==> src/rtl/bus_arbiter_rr_pkg.sv <==
// Shared types for the round-robin bus arbiter: FSM state encoding and
// small width helpers used by the top level.
package bus_arb_pkg;

    localparam int STATE_W = 2;

    typedef enum logic [STATE_W-1:0] {
        IDLE = 2'd0,
        REQ  = 2'd1,
        RESP = 2'd2
    } state_t;

    // Width of the timeout counter; a disabled timeout still gets one bit so
    // the counter declaration never collapses to zero width.
    function automatic int cnt_width(input int timeout);
        return (timeout > 0) ? $clog2(timeout + 1) : 1;
    endfunction

endpackage

==> src/rtl/bus_arbiter_rr_if.sv <==
// Bus bundle between N requesters, the arbiter and one shared slave.
//
// Handshake: a requester raises req_valid[i] with stable req_addr/req_wdata
// slices and holds them until req_ready[i] pulses for one cycle; req_rdata
// and req_err[i] are valid in that same cycle. On the slave side slv_valid
// stays high with stable slv_addr/slv_wdata until the slave answers with
// slv_ready (which may be combinational from slv_valid); slv_rdata is taken
// in the cycle slv_ready is high.
//
// master: the surrounding environment (requesters plus the slave).
// slave : the arbiter itself.
interface bus_arbiter_rr_if #(
    parameter int N  = 4,
    parameter int AW = 4,
    parameter int DW = 4
);
    logic [N-1:0]    req_valid;
    logic [N*AW-1:0] req_addr;
    logic [N*DW-1:0] req_wdata;
    logic [DW-1:0]   req_rdata;
    logic [N-1:0]    req_ready;
    logic [N-1:0]    req_err;
    logic            slv_valid;
    logic [AW-1:0]   slv_addr;
    logic [DW-1:0]   slv_wdata;
    logic [DW-1:0]   slv_rdata;
    logic            slv_ready;

    modport master (
        output req_valid, req_addr, req_wdata, slv_rdata, slv_ready,
        input  req_rdata, req_ready, req_err, slv_valid, slv_addr, slv_wdata
    );

    modport slave (
        input  req_valid, req_addr, req_wdata, slv_rdata, slv_ready,
        output req_rdata, req_ready, req_err, slv_valid, slv_addr, slv_wdata
    );

endinterface

==> src/rtl/bus_arbiter_rr_rr_pick.sv <==
// Combinational round-robin picker: rotate the request vector so the
// start pointer sits at bit 0, find the first set bit, then map the
// offset back to an absolute requester index.
module rr_pick #(
    parameter int N  = 4,
    parameter int IW = $clog2(N)
) (
    input  logic [N-1:0]  req,
    input  logic [IW-1:0] start,
    output logic          any_req,
    output logic [IW-1:0] winner
);

    logic [N-1:0] rot;
    logic         found;
    int           off;
    int           sum;

    // Rotate, find-first, and wrap the index modulo N (N need not be a power of two).
    always_comb begin
        rot     = N'({req, req} >> start);
        any_req = |req;
        found   = 1'b0;
        off     = 0;
        for (int k = 0; k < N; k++) begin
            if (!found && rot[k]) begin
                found = 1'b1;
                off   = k;
            end
        end
        sum = int'(start) + off;
        if (sum >= N) begin
            sum = sum - N;
        end
        winner = IW'(sum);
    end

endmodule

==> src/rtl/bus_arbiter_rr.sv <==
// Round-robin arbiter sharing one slave bus among N requesters with a
// single outstanding transaction. The winner's addr/wdata are latched,
// the slave is driven until it answers or the timeout fires, and the
// result goes back to the winner as a one-cycle ready (plus err on timeout).
module bus_arbiter_rr
    import bus_arb_pkg::*;
#(
    parameter int N       = 4,
    parameter int AW      = 4,
    parameter int DW      = 4,
    parameter int TIMEOUT = 15
) (
    input  logic                 clk,
    input  logic                 rst,
    bus_arbiter_rr_if.slave      bus,
    output logic [$clog2(N)-1:0] grant_id,
    output logic                 busy,
    output state_t               state_dbg
);

    localparam int            IW       = $clog2(N);
    localparam int            CW       = cnt_width(TIMEOUT);
    localparam logic [CW-1:0] TO_LAST  = (TIMEOUT > 0) ? CW'(TIMEOUT - 1) : '0;
    localparam logic [N-1:0]  ONE_HOT0 = N'(1);

    state_t        state_q, state_d;
    logic [IW-1:0] grant_q, grant_d;
    logic [IW-1:0] rr_q, rr_d;
    logic [AW-1:0] addr_q, addr_d;
    logic [DW-1:0] wdata_q, wdata_d;
    logic          sv_q, sv_d;
    logic [DW-1:0] rdata_q, rdata_d;
    logic [N-1:0]  rdy_q, rdy_d;
    logic [N-1:0]  err_q, err_d;
    logic          busy_q, busy_d;
    logic [CW-1:0] to_q, to_d;

    logic          any_req;
    logic [IW-1:0] win_id;

    rr_pick #(
        .N  (N),
        .IW (IW)
    ) u_pick (
        .req     (bus.req_valid),
        .start   (rr_q),
        .any_req (any_req),
        .winner  (win_id)
    );

    // State and all output registers; reset aborts any transaction in flight.
    always_ff @(posedge clk or posedge rst) begin
        if (rst) begin
            state_q <= IDLE;
            grant_q <= '0;
            rr_q    <= '0;
            addr_q  <= '0;
            wdata_q <= '0;
            sv_q    <= 1'b0;
            rdata_q <= '0;
            rdy_q   <= '0;
            err_q   <= '0;
            busy_q  <= 1'b0;
            to_q    <= '0;
        end else begin
            state_q <= state_d;
            grant_q <= grant_d;
            rr_q    <= rr_d;
            addr_q  <= addr_d;
            wdata_q <= wdata_d;
            sv_q    <= sv_d;
            rdata_q <= rdata_d;
            rdy_q   <= rdy_d;
            err_q   <= err_d;
            busy_q  <= busy_d;
            to_q    <= to_d;
        end
    end

    // Next-state logic: arbitrate in IDLE, wait for slave or timeout in REQ,
    // advance the round-robin pointer in RESP.
    always_comb begin
        state_d = state_q;
        grant_d = grant_q;
        rr_d    = rr_q;
        addr_d  = addr_q;
        wdata_d = wdata_q;
        sv_d    = sv_q;
        rdata_d = rdata_q;
        rdy_d   = '0;
        err_d   = '0;
        to_d    = to_q;
        case (state_q)
            IDLE: begin
                if (any_req) begin
                    grant_d = win_id;
                    addr_d  = bus.req_addr[int'(win_id) * AW +: AW];
                    wdata_d = bus.req_wdata[int'(win_id) * DW +: DW];
                    sv_d    = 1'b1;
                    to_d    = '0;
                    state_d = REQ;
                end
            end
            REQ: begin
                // A slave answer in the timeout cycle still completes normally.
                if (bus.slv_ready) begin
                    rdata_d = bus.slv_rdata;
                    rdy_d   = ONE_HOT0 << grant_q;
                    sv_d    = 1'b0;
                    state_d = RESP;
                end else if ((TIMEOUT != 0) && (to_q == TO_LAST)) begin
                    rdata_d = '0;
                    rdy_d   = ONE_HOT0 << grant_q;
                    err_d   = ONE_HOT0 << grant_q;
                    sv_d    = 1'b0;
                    state_d = RESP;
                end else if (TIMEOUT != 0) begin
                    to_d = to_q + CW'(1);
                end
            end
            RESP: begin
                // No arbitration here: the winner drops valid while seeing ready.
                rr_d    = (grant_q == IW'(N - 1)) ? '0 : grant_q + IW'(1);
                state_d = IDLE;
            end
            default: begin
                sv_d    = 1'b0;
                state_d = IDLE;
            end
        endcase
        busy_d = (state_d != IDLE);
    end

    assign bus.slv_valid = sv_q;
    assign bus.slv_addr  = addr_q;
    assign bus.slv_wdata = wdata_q;
    assign bus.req_rdata = rdata_q;
    assign bus.req_ready = rdy_q;
    assign bus.req_err   = err_q;
    assign grant_id      = grant_q;
    assign busy          = busy_q;
    assign state_dbg     = state_q;

endmodule
==> src/flat_wrapper.sv <==
// flat-port wrapper written by rule: the top's interface ports become plain ports
module bus_arbiter_rr_flat import bus_arb_pkg::*;
#(
    parameter int N       = 4,
    parameter int AW      = 4,
    parameter int DW      = 4,
    parameter int TIMEOUT = 15
)
  (clk, rst, grant_id, busy, state_dbg, bus_req_valid, bus_req_addr, bus_req_wdata, bus_slv_rdata, bus_slv_ready, bus_req_rdata, bus_req_ready, bus_req_err, bus_slv_valid, bus_slv_addr, bus_slv_wdata);
  bus_arbiter_rr_if #(.N(N), .AW(AW), .DW(DW)) bus_i ();
  input  logic clk;
  input  logic rst;
  output logic [$clog2(N)-1:0] grant_id;
  output logic busy;
  output state_t state_dbg;
  input wire logic [$bits(bus_i.req_valid)-1:0] bus_req_valid;
  input wire logic [$bits(bus_i.req_addr)-1:0] bus_req_addr;
  input wire logic [$bits(bus_i.req_wdata)-1:0] bus_req_wdata;
  input wire logic [$bits(bus_i.slv_rdata)-1:0] bus_slv_rdata;
  input wire logic [$bits(bus_i.slv_ready)-1:0] bus_slv_ready;
  output wire logic [$bits(bus_i.req_rdata)-1:0] bus_req_rdata;
  output wire logic [$bits(bus_i.req_ready)-1:0] bus_req_ready;
  output wire logic [$bits(bus_i.req_err)-1:0] bus_req_err;
  output wire logic [$bits(bus_i.slv_valid)-1:0] bus_slv_valid;
  output wire logic [$bits(bus_i.slv_addr)-1:0] bus_slv_addr;
  output wire logic [$bits(bus_i.slv_wdata)-1:0] bus_slv_wdata;
  assign bus_i.req_valid = bus_req_valid;
  assign bus_i.req_addr = bus_req_addr;
  assign bus_i.req_wdata = bus_req_wdata;
  assign bus_i.slv_rdata = bus_slv_rdata;
  assign bus_i.slv_ready = bus_slv_ready;
  assign bus_req_rdata = bus_i.req_rdata;
  assign bus_req_ready = bus_i.req_ready;
  assign bus_req_err = bus_i.req_err;
  assign bus_slv_valid = bus_i.slv_valid;
  assign bus_slv_addr = bus_i.slv_addr;
  assign bus_slv_wdata = bus_i.slv_wdata;
  bus_arbiter_rr #(.N(N), .AW(AW), .DW(DW), .TIMEOUT(TIMEOUT)) u_core (.clk(clk), .rst(rst), .bus(bus_i), .grant_id(grant_id), .busy(busy), .state_dbg(state_dbg));
endmodule
==> config.mk <==
export PLATFORM = ihp-sg13g2
export DESIGN_NAME = bus_arbiter_rr_flat
export DESIGN_NICKNAME = d
export VERILOG_FILES = /design/src/rtl/bus_arbiter_rr_pkg.sv /design/src/rtl/bus_arbiter_rr_if.sv /design/src/rtl/bus_arbiter_rr_rr_pick.sv /design/src/rtl/bus_arbiter_rr.sv /design/src/flat_wrapper.sv
export SDC_FILE = /design/constraint.sdc
export NUM_CORES = 1
export LEC_CHECK = 0
export ABC_AREA = 1
export BUFFER_PORTS_ARGS = -buffer_cell sg13g2_buf_2
export CAP_MARGIN = 30
export CORE_ASPECT_RATIO = 0.6
export CORE_MARGIN = 20
export CORE_UTILIZATION = 51
export DETAILED_ROUTE_END_ITERATION = 12
export PLACE_DENSITY = 0.79
export SLEW_MARGIN = 0
export SYNTH_ARGS = -nofsm -noshare
export SYNTH_HDL_FRONTEND = slang
export SYNTH_HIERARCHICAL = 1
export SYNTH_SLANG_ARGS = --single-unit
export TNS_END_PERCENT = 30
==> constraint.sdc <==
create_clock -name clk -period 2.94 [get_ports clk]
set_input_delay 0.147 -clock clk [delete_from_list [all_inputs] [get_ports clk]]
set_output_delay 0.147 -clock clk [all_outputs]
set_load 0.05 [all_outputs]
==> results of run 1 <==
==> placed cells by master, fill, tap and decap left out, types with 3 or more instances in the layout <==
master,synthesis,routed
a21oi_1,17,17
buf_1,2,13
buf_2,4,68
buf_4,0,9
dfrbpq_1,32,32
inv_1,28,28
inv_4,3,3
nand2_1,58,58
nand2_2,10,10
nand2b_1,10,10
nand3_1,19,19
nor2_1,23,23
nor2_2,6,6
o21ai_1,22,22
==> final timing paths <==
path	startpoint	endpoint	slack (ps)	depth (start not counted)
min reg2reg	u_core/bus.req_rdata[1]$_DFFE_PP0P_	u_core/bus.req_rdata[1]$_DFFE_PP0P_	290	2
max	u_core/rr_q[0]$_DFFE_PP0P_	u_core/bus.slv_addr[1]$_DFFE_PP0P_	1170	14
max in group asynchronous	rst	u_core/rr_q[0]$_DFFE_PP0P_	2170	4
min	bus_slv_rdata[2]	u_core/bus.req_rdata[2]$_DFFE_PP0P_	110	3
max reg2reg	u_core/rr_q[0]$_DFFE_PP0P_	u_core/bus.slv_addr[1]$_DFFE_PP0P_	1170	14
min in group asynchronous	rst	u_core/bus.req_rdata[3]$_DFFE_PP0P_	210	2
==> cell families after synthesis <==
| family | Yosys count |
|---|---|
| DFF | 32 |
| and+or+nand+nor | 133 |
| AOI/OAI and AO/OA | 40 |
| buffers and inverters | 39 |
==> metrics by stage <==
step                power, mW  setup WS (ps)
global placement         1.88           1290
CTS                      2.11           1180
floorplan                1.63           1670
finish                   2.10           1170
detailed placement       1.90           1210
global route             2.25            908
==> worst max-delay path, cell delays in order, from the launching register on <==
cell and delay, ps:
dfrbpq_1 280, nand2_1 150, nand2_2 70, nand2_1 50, nand2_1 40, nand2_1 70
nand3_1 60, inv_1 50, nor2_1 190, buf_1 210, buf_1 180, nand2_1 80
o21ai_1 50, a21oi_1 80, a21oi_1 60
==> layout make-up <==
class / count / area share, %
Timing Repair Buffer: 81 / 17.4
Sequential cell: 32 / 38.4
Multi-Input combinational cell: 173 / 36.1
Inverter: 33 / 4.88
Clock buffer: 9 / 3.20
==> flip-flops by register name (all words and copies together) (netlist names) <==
name                  count
u_core/rr_q               2
u_core/bus.req_rdata      4
u_core/busy               1
u_core/state_dbg          2
u_core/bus.slv_addr       4
u_core/bus.req_err        4
u_core/grant_id           2
u_core/bus.req_ready      4
u_core/to_q               4
u_core/bus.slv_valid      1
u_core/bus.slv_wdata      4
==> routing by layer <==
metal	vias to the layer above	GRT usage [%]	part of all wire, %
Metal1	965	-	-
Metal2	782	13.0	46
Metal3	11	13.5	54
Metal4	0	0	0.39
Metal5	-	0	0
==> power breakdown <==
| part | internal, mW | total (mW) | switching [mW] |
|---|---|---|---|
| registers | 0.815 | 0.891 | 0.0751 |
| logic | 0.318 | 1.00 | 0.682 |
| clock network | 0.112 | 0.209 | 0.0972 |
| total | 1.24 | 2.10 | 0.854 |
==> reports/metrics.cfg, run 1 <==
[status]
status=complete, no violations

[min_path]
hp-class=in -> reg

[final_layout]
fin_area_mm2=0.00409
n_antenna_cell=0
fillers=320
areaGrowthSynthToFinish_pct=24.0
utilization_pct=69.8
final_nets=373
drive_gt1_share_pct=30.8
fin_cells=328
multiInputGateArea_mm2=0.00148
regArea_mm2=0.00157

[clocking]
clk_latency_ps=210
cts_root_buf=buf_4
post-cts-setup-buffers=0
hold_buffers=0
path_clk_slew_ps=40
clock_path_buffers=2
clkSinkCount=32
post_cts_resized=0
htree_levels=3
cts_tree=built
cts_buffers=9

[drt]
post_drt_via_cell_ratio=5.36
firstDrtPassIters=4
wl_metal2_um=3200
wl_metal3_um=3780
vias=1758
routed_wl_um=7010
wl_metal4_um=27
drt_iter0_markers=48
ant_nets=0
route.detailed.drc=0
wl_per_cell_um=21.4

[pwr]
ir_drop_mv=4.85
leakage_nw=130
powerDensity_mw_per_mm2=514

[worst_setup_path]
worstPathArrival_ps=1850
cp-end-kind=flip-flop
critPathLaunchType=flip-flop
cp_data_required_time_ps=3030
path_class=reg -> reg
cp_max_fo=8

[sta]
hold_viol=0
fanout_violations=0
finalSetupViolations=0
holdWs_ps=113
worst_pin_slew_ps=252
min_period_ps=1770
finalClockSkew_ps=5.11
max_slew_margin_pct=90.0
max_freq_mhz=566
final.setup.tns_ps=0
timing.final.crit_share_pct=60.1
drv_slew=0
rsz0062_at_grt=false

[global_routing]
grt-ovfl-total=0
grt_usage_pct=6.68
grt_antenna_before_repair=0
grt_max_degree=9
grt_pass1_wl_um=11200
first_global_vias=1878

[placed_design]
gp_congestion=0.580
io_buffer_count=68
dp.cells=319
placed_cell_area_mm2=0.00396
dp_hpwl_um=5750

[logic_synthesis]
synth_commonest_cells=nand2_1 (58), dfrbpq_1 (32), inv_1 (28)
syn_inst=244
syn_area_per_cell_um2=13.5
synthMuxAreaShare_pct=0
yosys.area_share.simple_pct=33.6
synth_top_cell_area_share_pct=47.6
synth.most_common_cell=nand2_1
synth_nets=287
synth-compound-area-share_pct=11.2
synth-seq-area-share_pct=47.6
synth_xor_area_share_pct=0
yosysTopAreaCell=dfrbpq_1
synth_cell_types=19
ys.flop_type=dfrbpq_1
synth.area.top_cells=dfrbpq_1 (48%), nand2_1 (13%), o21ai_1 (6.1%), nand3_1 (5.2%), nor2_1 (5.1%)
ys_seq_elements=32
yosysWarnings=5
synth_comb_area_leader=simple AND/OR/NAND/NOR gates
synth_area_mm2=0.00329

[flow_run]
cap_violations=0

[floorplanning]
fp.dieArea_mm2=0.0147
die_y_um=102
initial_core_util_pct=56.3
core_mm2=0.00585
num_rows=15
die_w_um=144
taps=0
ioPinCount=69

(Power assumes the default switching activity.)
==> run 2, diff against run 1 <==
--- a/config.mk
+++ b/config.mk
@@ -5,12 +5,11 @@
 export SDC_FILE = /design/constraint.sdc
 export NUM_CORES = 1
 export LEC_CHECK = 0
-export ABC_AREA = 1
+export ABC_AREA = 0
 export BUFFER_PORTS_ARGS = -buffer_cell sg13g2_buf_2
 export CAP_MARGIN = 30
-export CORE_ASPECT_RATIO = 0.6
 export CORE_MARGIN = 20
-export CORE_UTILIZATION = 51
+export CORE_UTILIZATION = 50
 export DETAILED_ROUTE_END_ITERATION = 12
 export PLACE_DENSITY = 0.79
 export SLEW_MARGIN = 0
==> constraint.sdc (replaced) <==
create_clock -name clk -period 1.8 [get_ports clk]
set_input_delay 0.09 -clock clk [delete_from_list [all_inputs] [get_ports clk]]
set_output_delay 0.09 -clock clk [all_outputs]
set_load 0.05 [all_outputs]
==> reports/metrics.cfg, run 2 <==
[clocking]
cts_buffers=9
htree_levels=3
hold_buffers=0
clock_path_buffers=2
cts_tree=built
path_clk_slew_ps=40
clkSinkCount=32
clk_latency_ps=220
post-cts-setup-buffers=0
post_cts_resized=0
cts_root_buf=buf_4

[logic_synthesis]
synth_commonest_cells=dfrbpq_1 (32), o21ai_1 (16), mux2_1 (12)
synth_nets=189
synth-seq-area-share_pct=52.7
synth_area_mm2=0.00298
yosysTopAreaCell=dfrbpq_1
ys.flop_type=dfrbpq_1
synth.most_common_cell=dfrbpq_1
synth_cell_types=30
yosysWarnings=5
syn_inst=146
syn_area_per_cell_um2=20.4
ys_seq_elements=32
synth_top_cell_area_share_pct=52.7
synth.area.top_cells=dfrbpq_1 (53%), mux4_1 (10%), mux2_1 (7.3%), o21ai_1 (4.9%), nand2_1 (2.4%)

[flow_run]
cap_violations=0

[sta]
hold_viol=0
final.setup.tns_ps=0
min_period_ps=1400
rsz0062_at_grt=false
timing.final.crit_share_pct=78.0
finalClockSkew_ps=4.17
fanout_violations=0
holdWs_ps=48.4
finalSetupViolations=0
drv_slew=0
max_slew_margin_pct=87.8
worst_pin_slew_ps=307
max_freq_mhz=712

[floorplanning]
initial_core_util_pct=53.9
ioPinCount=69
taps=0
fp.dieArea_mm2=0.0137
die_w_um=117
die_y_um=117
core_mm2=0.00552
num_rows=19

[worst_setup_path]
path_class=reg -> reg
worstPathArrival_ps=1500
cp_data_required_time_ps=1890
rr_worst_depth=7
cp_max_fo=8
cp-end-kind=flip-flop
critPathLaunchType=flip-flop
regToRegSetupSlack_ps=400

[placed_design]
gp_congestion=0.530
dp_hpwl_um=5550
dp.cells=220
io_buffer_count=68

[pwr]
powerDensity_mw_per_mm2=722
power.switching_fraction_pct=30.4
p_comb_share_pct=36.9
seqPwrFrac_pct=50.7
p_clk_share_pct=12.4
internal_power_mw=1.87
p_sw_mw=0.819
leakage_nw=138
ir_drop_mv=7.27

[final_layout]
fin_cells=229
regArea_mm2=0.00157
layout_common_cells=buf_2 (69), dfrbpq_1 (32), o21ai_1 (16)
layout_commonest_cell=buf_2
final_nets=274
areaGrowthSynthToFinish_pct=25.3
fillers=257
drive_gt1_share_pct=35.8
multiInputGateArea_mm2=0.00126
n_antenna_cell=0

[global_routing]
grt_max_degree=9
grt_antenna_before_repair=0
grt_pass1_wl_um=9890
grt_usage_pct=6.75
grt_use_metal3_pct=8.41
top_usage_layer=Metal2
first_global_vias=1386
metal4_usage_pct=0
gr-usage-metal2_pct=20.1
grt-ovfl-total=0

[status]
status=complete, no violations

[drt]
wl_metal2_um=4030
post_drt_via_cell_ratio=6.11
wl_metal4_um=290
firstDrtPassIters=4
route.detailed.drc=0
wl_per_cell_um=28.9
routed_wl_um=6620
wl_metal3_um=2280
vias=1400
ant_nets=0
drt_iter0_markers=85

[min_path]
hold_path_depth=3
hp-class=in -> reg

run 2: changes by cell type after synthesis, sizes merged, moves of 6 or more:
cell / before / now
nor2: 29 / 6
mux2: 0 / 12
mux4: 0 / 8
o21ai: 22 / 16
a21oi: 18 / 7
nand3: 19 / 5
inv: 33 / 10
nand2: 68 / 10
run 2: cells by family (layout without fill, tap and decap cells):
kind of cell    count (synthesis)  after routing  share of synthesized area, %
flops                          32             32                          52.7
buf+inv                        17            100                          4.94
mux                            20             20                          17.6
simple gates                   49             49                          15.7
compound gates                 28             28                          9.08
run 2: final timing paths:
| path | start | endpoint |
|---|---|---|
| worst max-delay path | u_core/rr_q[1]$_DFFE_PP0P_ | u_core/bus.slv_addr[0]$_DFFE_PP0P_ |
| worst min-delay path | bus_slv_rdata[3] | u_core/bus.req_rdata[3]$_DFFE_PP0P_ |
| worst max register to register | u_core/rr_q[1]$_DFFE_PP0P_ | u_core/bus.slv_addr[0]$_DFFE_PP0P_ |
| worst min register to register | u_core/bus.req_rdata[3]$_DFFE_PP0P_ | u_core/bus.req_rdata[3]$_DFFE_PP0P_ |
| max in group asynchronous | rst | u_core/busy$_DFF_PP0_ |
| min in group asynchronous | rst | u_core/grant_id[1]$_DFFE_PP0P_ |
run 2: power groups by stage:
stage	logic (mW)	clock network (mW)	registers (mW)
floorplan	0.473	0	1.64
global placement	0.966	0	1.37
detailed placement	0.994	0	1.38
CTS	0.999	0.339	1.37
global route	1.05	0.369	1.39
finish	0.993	0.334	1.37
run 2: worst max-delay path, cell delays in order, from the launching register on:
cell,delay [ps]
dfrbpq_1,240
inv_1,50
o21ai_1,110
a21oi_1,90
a221oi_1,120
buf_2,250
mux4_1,290
mux2_1,130
run 2: metal layers:
layer / up-vias / part of all wire, %
Metal5: - / 0.18
Metal4: 2 / 4.4
Metal3: 47 / 34
Metal2: 625 / 61
Metal1: 726 / -
run 2: metrics by stage:
stage | instance area, um2 | setup WS, ps | utilization [%] | power, mW
CTS | 3730 | 410 | 67.6 | 2.70
floorplan | 2980 | 644 | - | 2.11
finish | 3730 | 396 | 67.6 | 2.69
global route | 3730 | 339 | 67.6 | 2.80
global placement | 3600 | 519 | 65.2 | 2.33
detailed placement | 3600 | 420 | 65.2 | 2.37
run 2: area by class of cell:
class,count,area share (%)
repair buffers,81,19.1
multi-input cells,97,33.8
clock buffers,9,3.50
inverters,10,1.51
flip-flops and latches,32,42.0
==> run 3, diff against run 2 <==
==> constraint.sdc (replaced) <==
create_clock -name clk -period 1.3 [get_ports clk]
set_input_delay 0.065 -clock clk [delete_from_list [all_inputs] [get_ports clk]]
set_output_delay 0.065 -clock clk [all_outputs]
set_load 0.05 [all_outputs]
==> reports/metrics.cfg, run 3 (synthesis gave the netlist of run 2 again) <==
[drt]
wl_metal2_um=4120
wl_metal4_um=133
wl_metal3_um=2330
wl_per_cell_um=28.2
firstDrtPassIters=4
ant_nets=0
routed_wl_um=6580
route.detailed.drc=0
drt_iter0_markers=83
vias=1401
post_drt_via_cell_ratio=6.01

[global_routing]
grt_pass1_wl_um=9840
grt_usage_pct=6.61
first_global_vias=1494
grt-ovfl-total=0
grt_max_degree=9
grt_antenna_before_repair=0

[sta]
timing.final.crit_share_pct=96.4
fin_ws_ps=47.1
final.setup.tns_ps=0
fanout_violations=0
rsz0062_at_grt=false
max_freq_mhz=798
finalSetupViolations=0
worst_pin_slew_ps=306
finalClockSkew_ps=9.56
hold_viol=0
max_slew_margin_pct=87.8
min_period_ps=1250
drv_slew=0

[pwr]
leakage_nw=132
ir_drop_mv=3.22
powerDensity_mw_per_mm2=999

[floorplanning]
initial_core_util_pct=53.9
num_rows=19
taps=0
ioPinCount=69
die_y_um=117
fp.dieArea_mm2=0.0137
die_w_um=117
core_mm2=0.00552

[final_layout]
layout_commonest_cell=buf_2
layout_common_cells=buf_2 (70), dfrbpq_1 (30), o21ai_1 (16)
n_antenna_cell=0
drive_gt1_share_pct=36.9
areaGrowthSynthToFinish_pct=26.7
final_nets=278
fillers=273

[clocking]
clock_path_buffers=2
htree_levels=3
clkSinkCount=32
post-cts-setup-buffers=0
clk_latency_ps=220
cts_root_buf=buf_4
cts_buffers=9
hold_buffers=0
cts_tree=built
path_clk_slew_ps=40

[worst_setup_path]
path_class=reg -> reg
cp-end-kind=flip-flop
worstPathArrival_ps=1350
critPathLaunchType=flip-flop
cp_max_fo=4
cp_data_required_time_ps=1400

[placed_design]
io_buffer_count=68
dp_hpwl_um=5410
dpl_worst_slack_ps=6.71
gp_congestion=0.530

[min_path]
hp-class=in -> reg

[status]
status=complete, no violations

[flow_run]
cap_violations=0

==> run 3: cell types whose count changed in the layout (fill, tap and decap cells not counted) <==
cell	before	now
dfrbpq_1	32	30
buf_2	69	70
buf_1	12	14
buf_4	9	10
dfrbpq_2	0	2
==> run 3: area by class of cell <==
cell class | instances | area, um2 | share of cell area, %
Clock buffer | 9 | 131 | 3.46
Inverter | 10 | 56.2 | 1.49
Multi-Input combinational cell | 97 | 1260 | 33.4
Sequential cell | 32 | 1570 | 41.7
Timing Repair Buffer | 85 | 751 | 19.9
==> run 3: path summary, 6_finish.rpt <==
path                                                      from                                   to  slack (ps)  cells past startpoint
max                                 u_core/rr_q[0]$_DFFE_PP0P_   u_core/bus.slv_addr[0]$_DFFE_PP0P_          50                      7
min                                           bus_slv_rdata[1]  u_core/bus.req_rdata[1]$_DFFE_PP0P_          30                      3
max reg2reg                         u_core/rr_q[0]$_DFFE_PP0P_   u_core/bus.slv_addr[0]$_DFFE_PP0P_          50                      7
min reg2reg                u_core/bus.req_rdata[1]$_DFFE_PP0P_  u_core/bus.req_rdata[1]$_DFFE_PP0P_         300                      2
max in group asynchronous                                  rst                u_core/busy$_DFF_PP0_         750                      4
min in group asynchronous                                  rst      u_core/bus.req_err[2]$_DFF_PP0_         150                      2
==> run 3: timing repair <==
action / 4_1_cts / 5_1_grt
gates cloned: 0 / 0
resized for setup: 1 / 3
endpoints found under the setup margin: 2 / 6
pin swaps: 0 / 1
==> run 3: critical path, cell delays in order, from the launching register on <==
cell and delay [ps]:
dfrbpq_2 200, inv_1 50, o21ai_1 90, a21oi_1 80, a221oi_1 150, buf_2 190
mux4_1 250, mux2_1 120
==> run 3: stage by stage <==
step / utilization [%] / hold slack (ps) / cells / power, mW / cell area, um2
final: 68.4 / 29.4 / 233 / 3.77 / 3770
after global routing: 68.4 / 16.3 / 233 / 3.92 / 3770
after CTS: 68.2 / 17.5 / 233 / 3.77 / 3760
after detailed placement: 65.8 / 247 / 224 / 3.30 / 3630
after global placement: 65.8 / 235 / 224 / 3.26 / 3630
after floorplan: - / 168 / 146 / 2.92 / 2980
==> run 3: metal layers <==
metal   up-vias  part of all wire (%)  GRT usage (%)
Metal4        0                   2.0              0
Metal2      642                    63           19.3
Metal1      728                     -              -
Metal3       31                    35           8.51
Metal5        -                     0              0
==> run 3: where the power goes <==
group	switching (mW)	internal, mW
sequential	0.141	1.75
clock	0.222	0.253
combinational	0.788	0.618
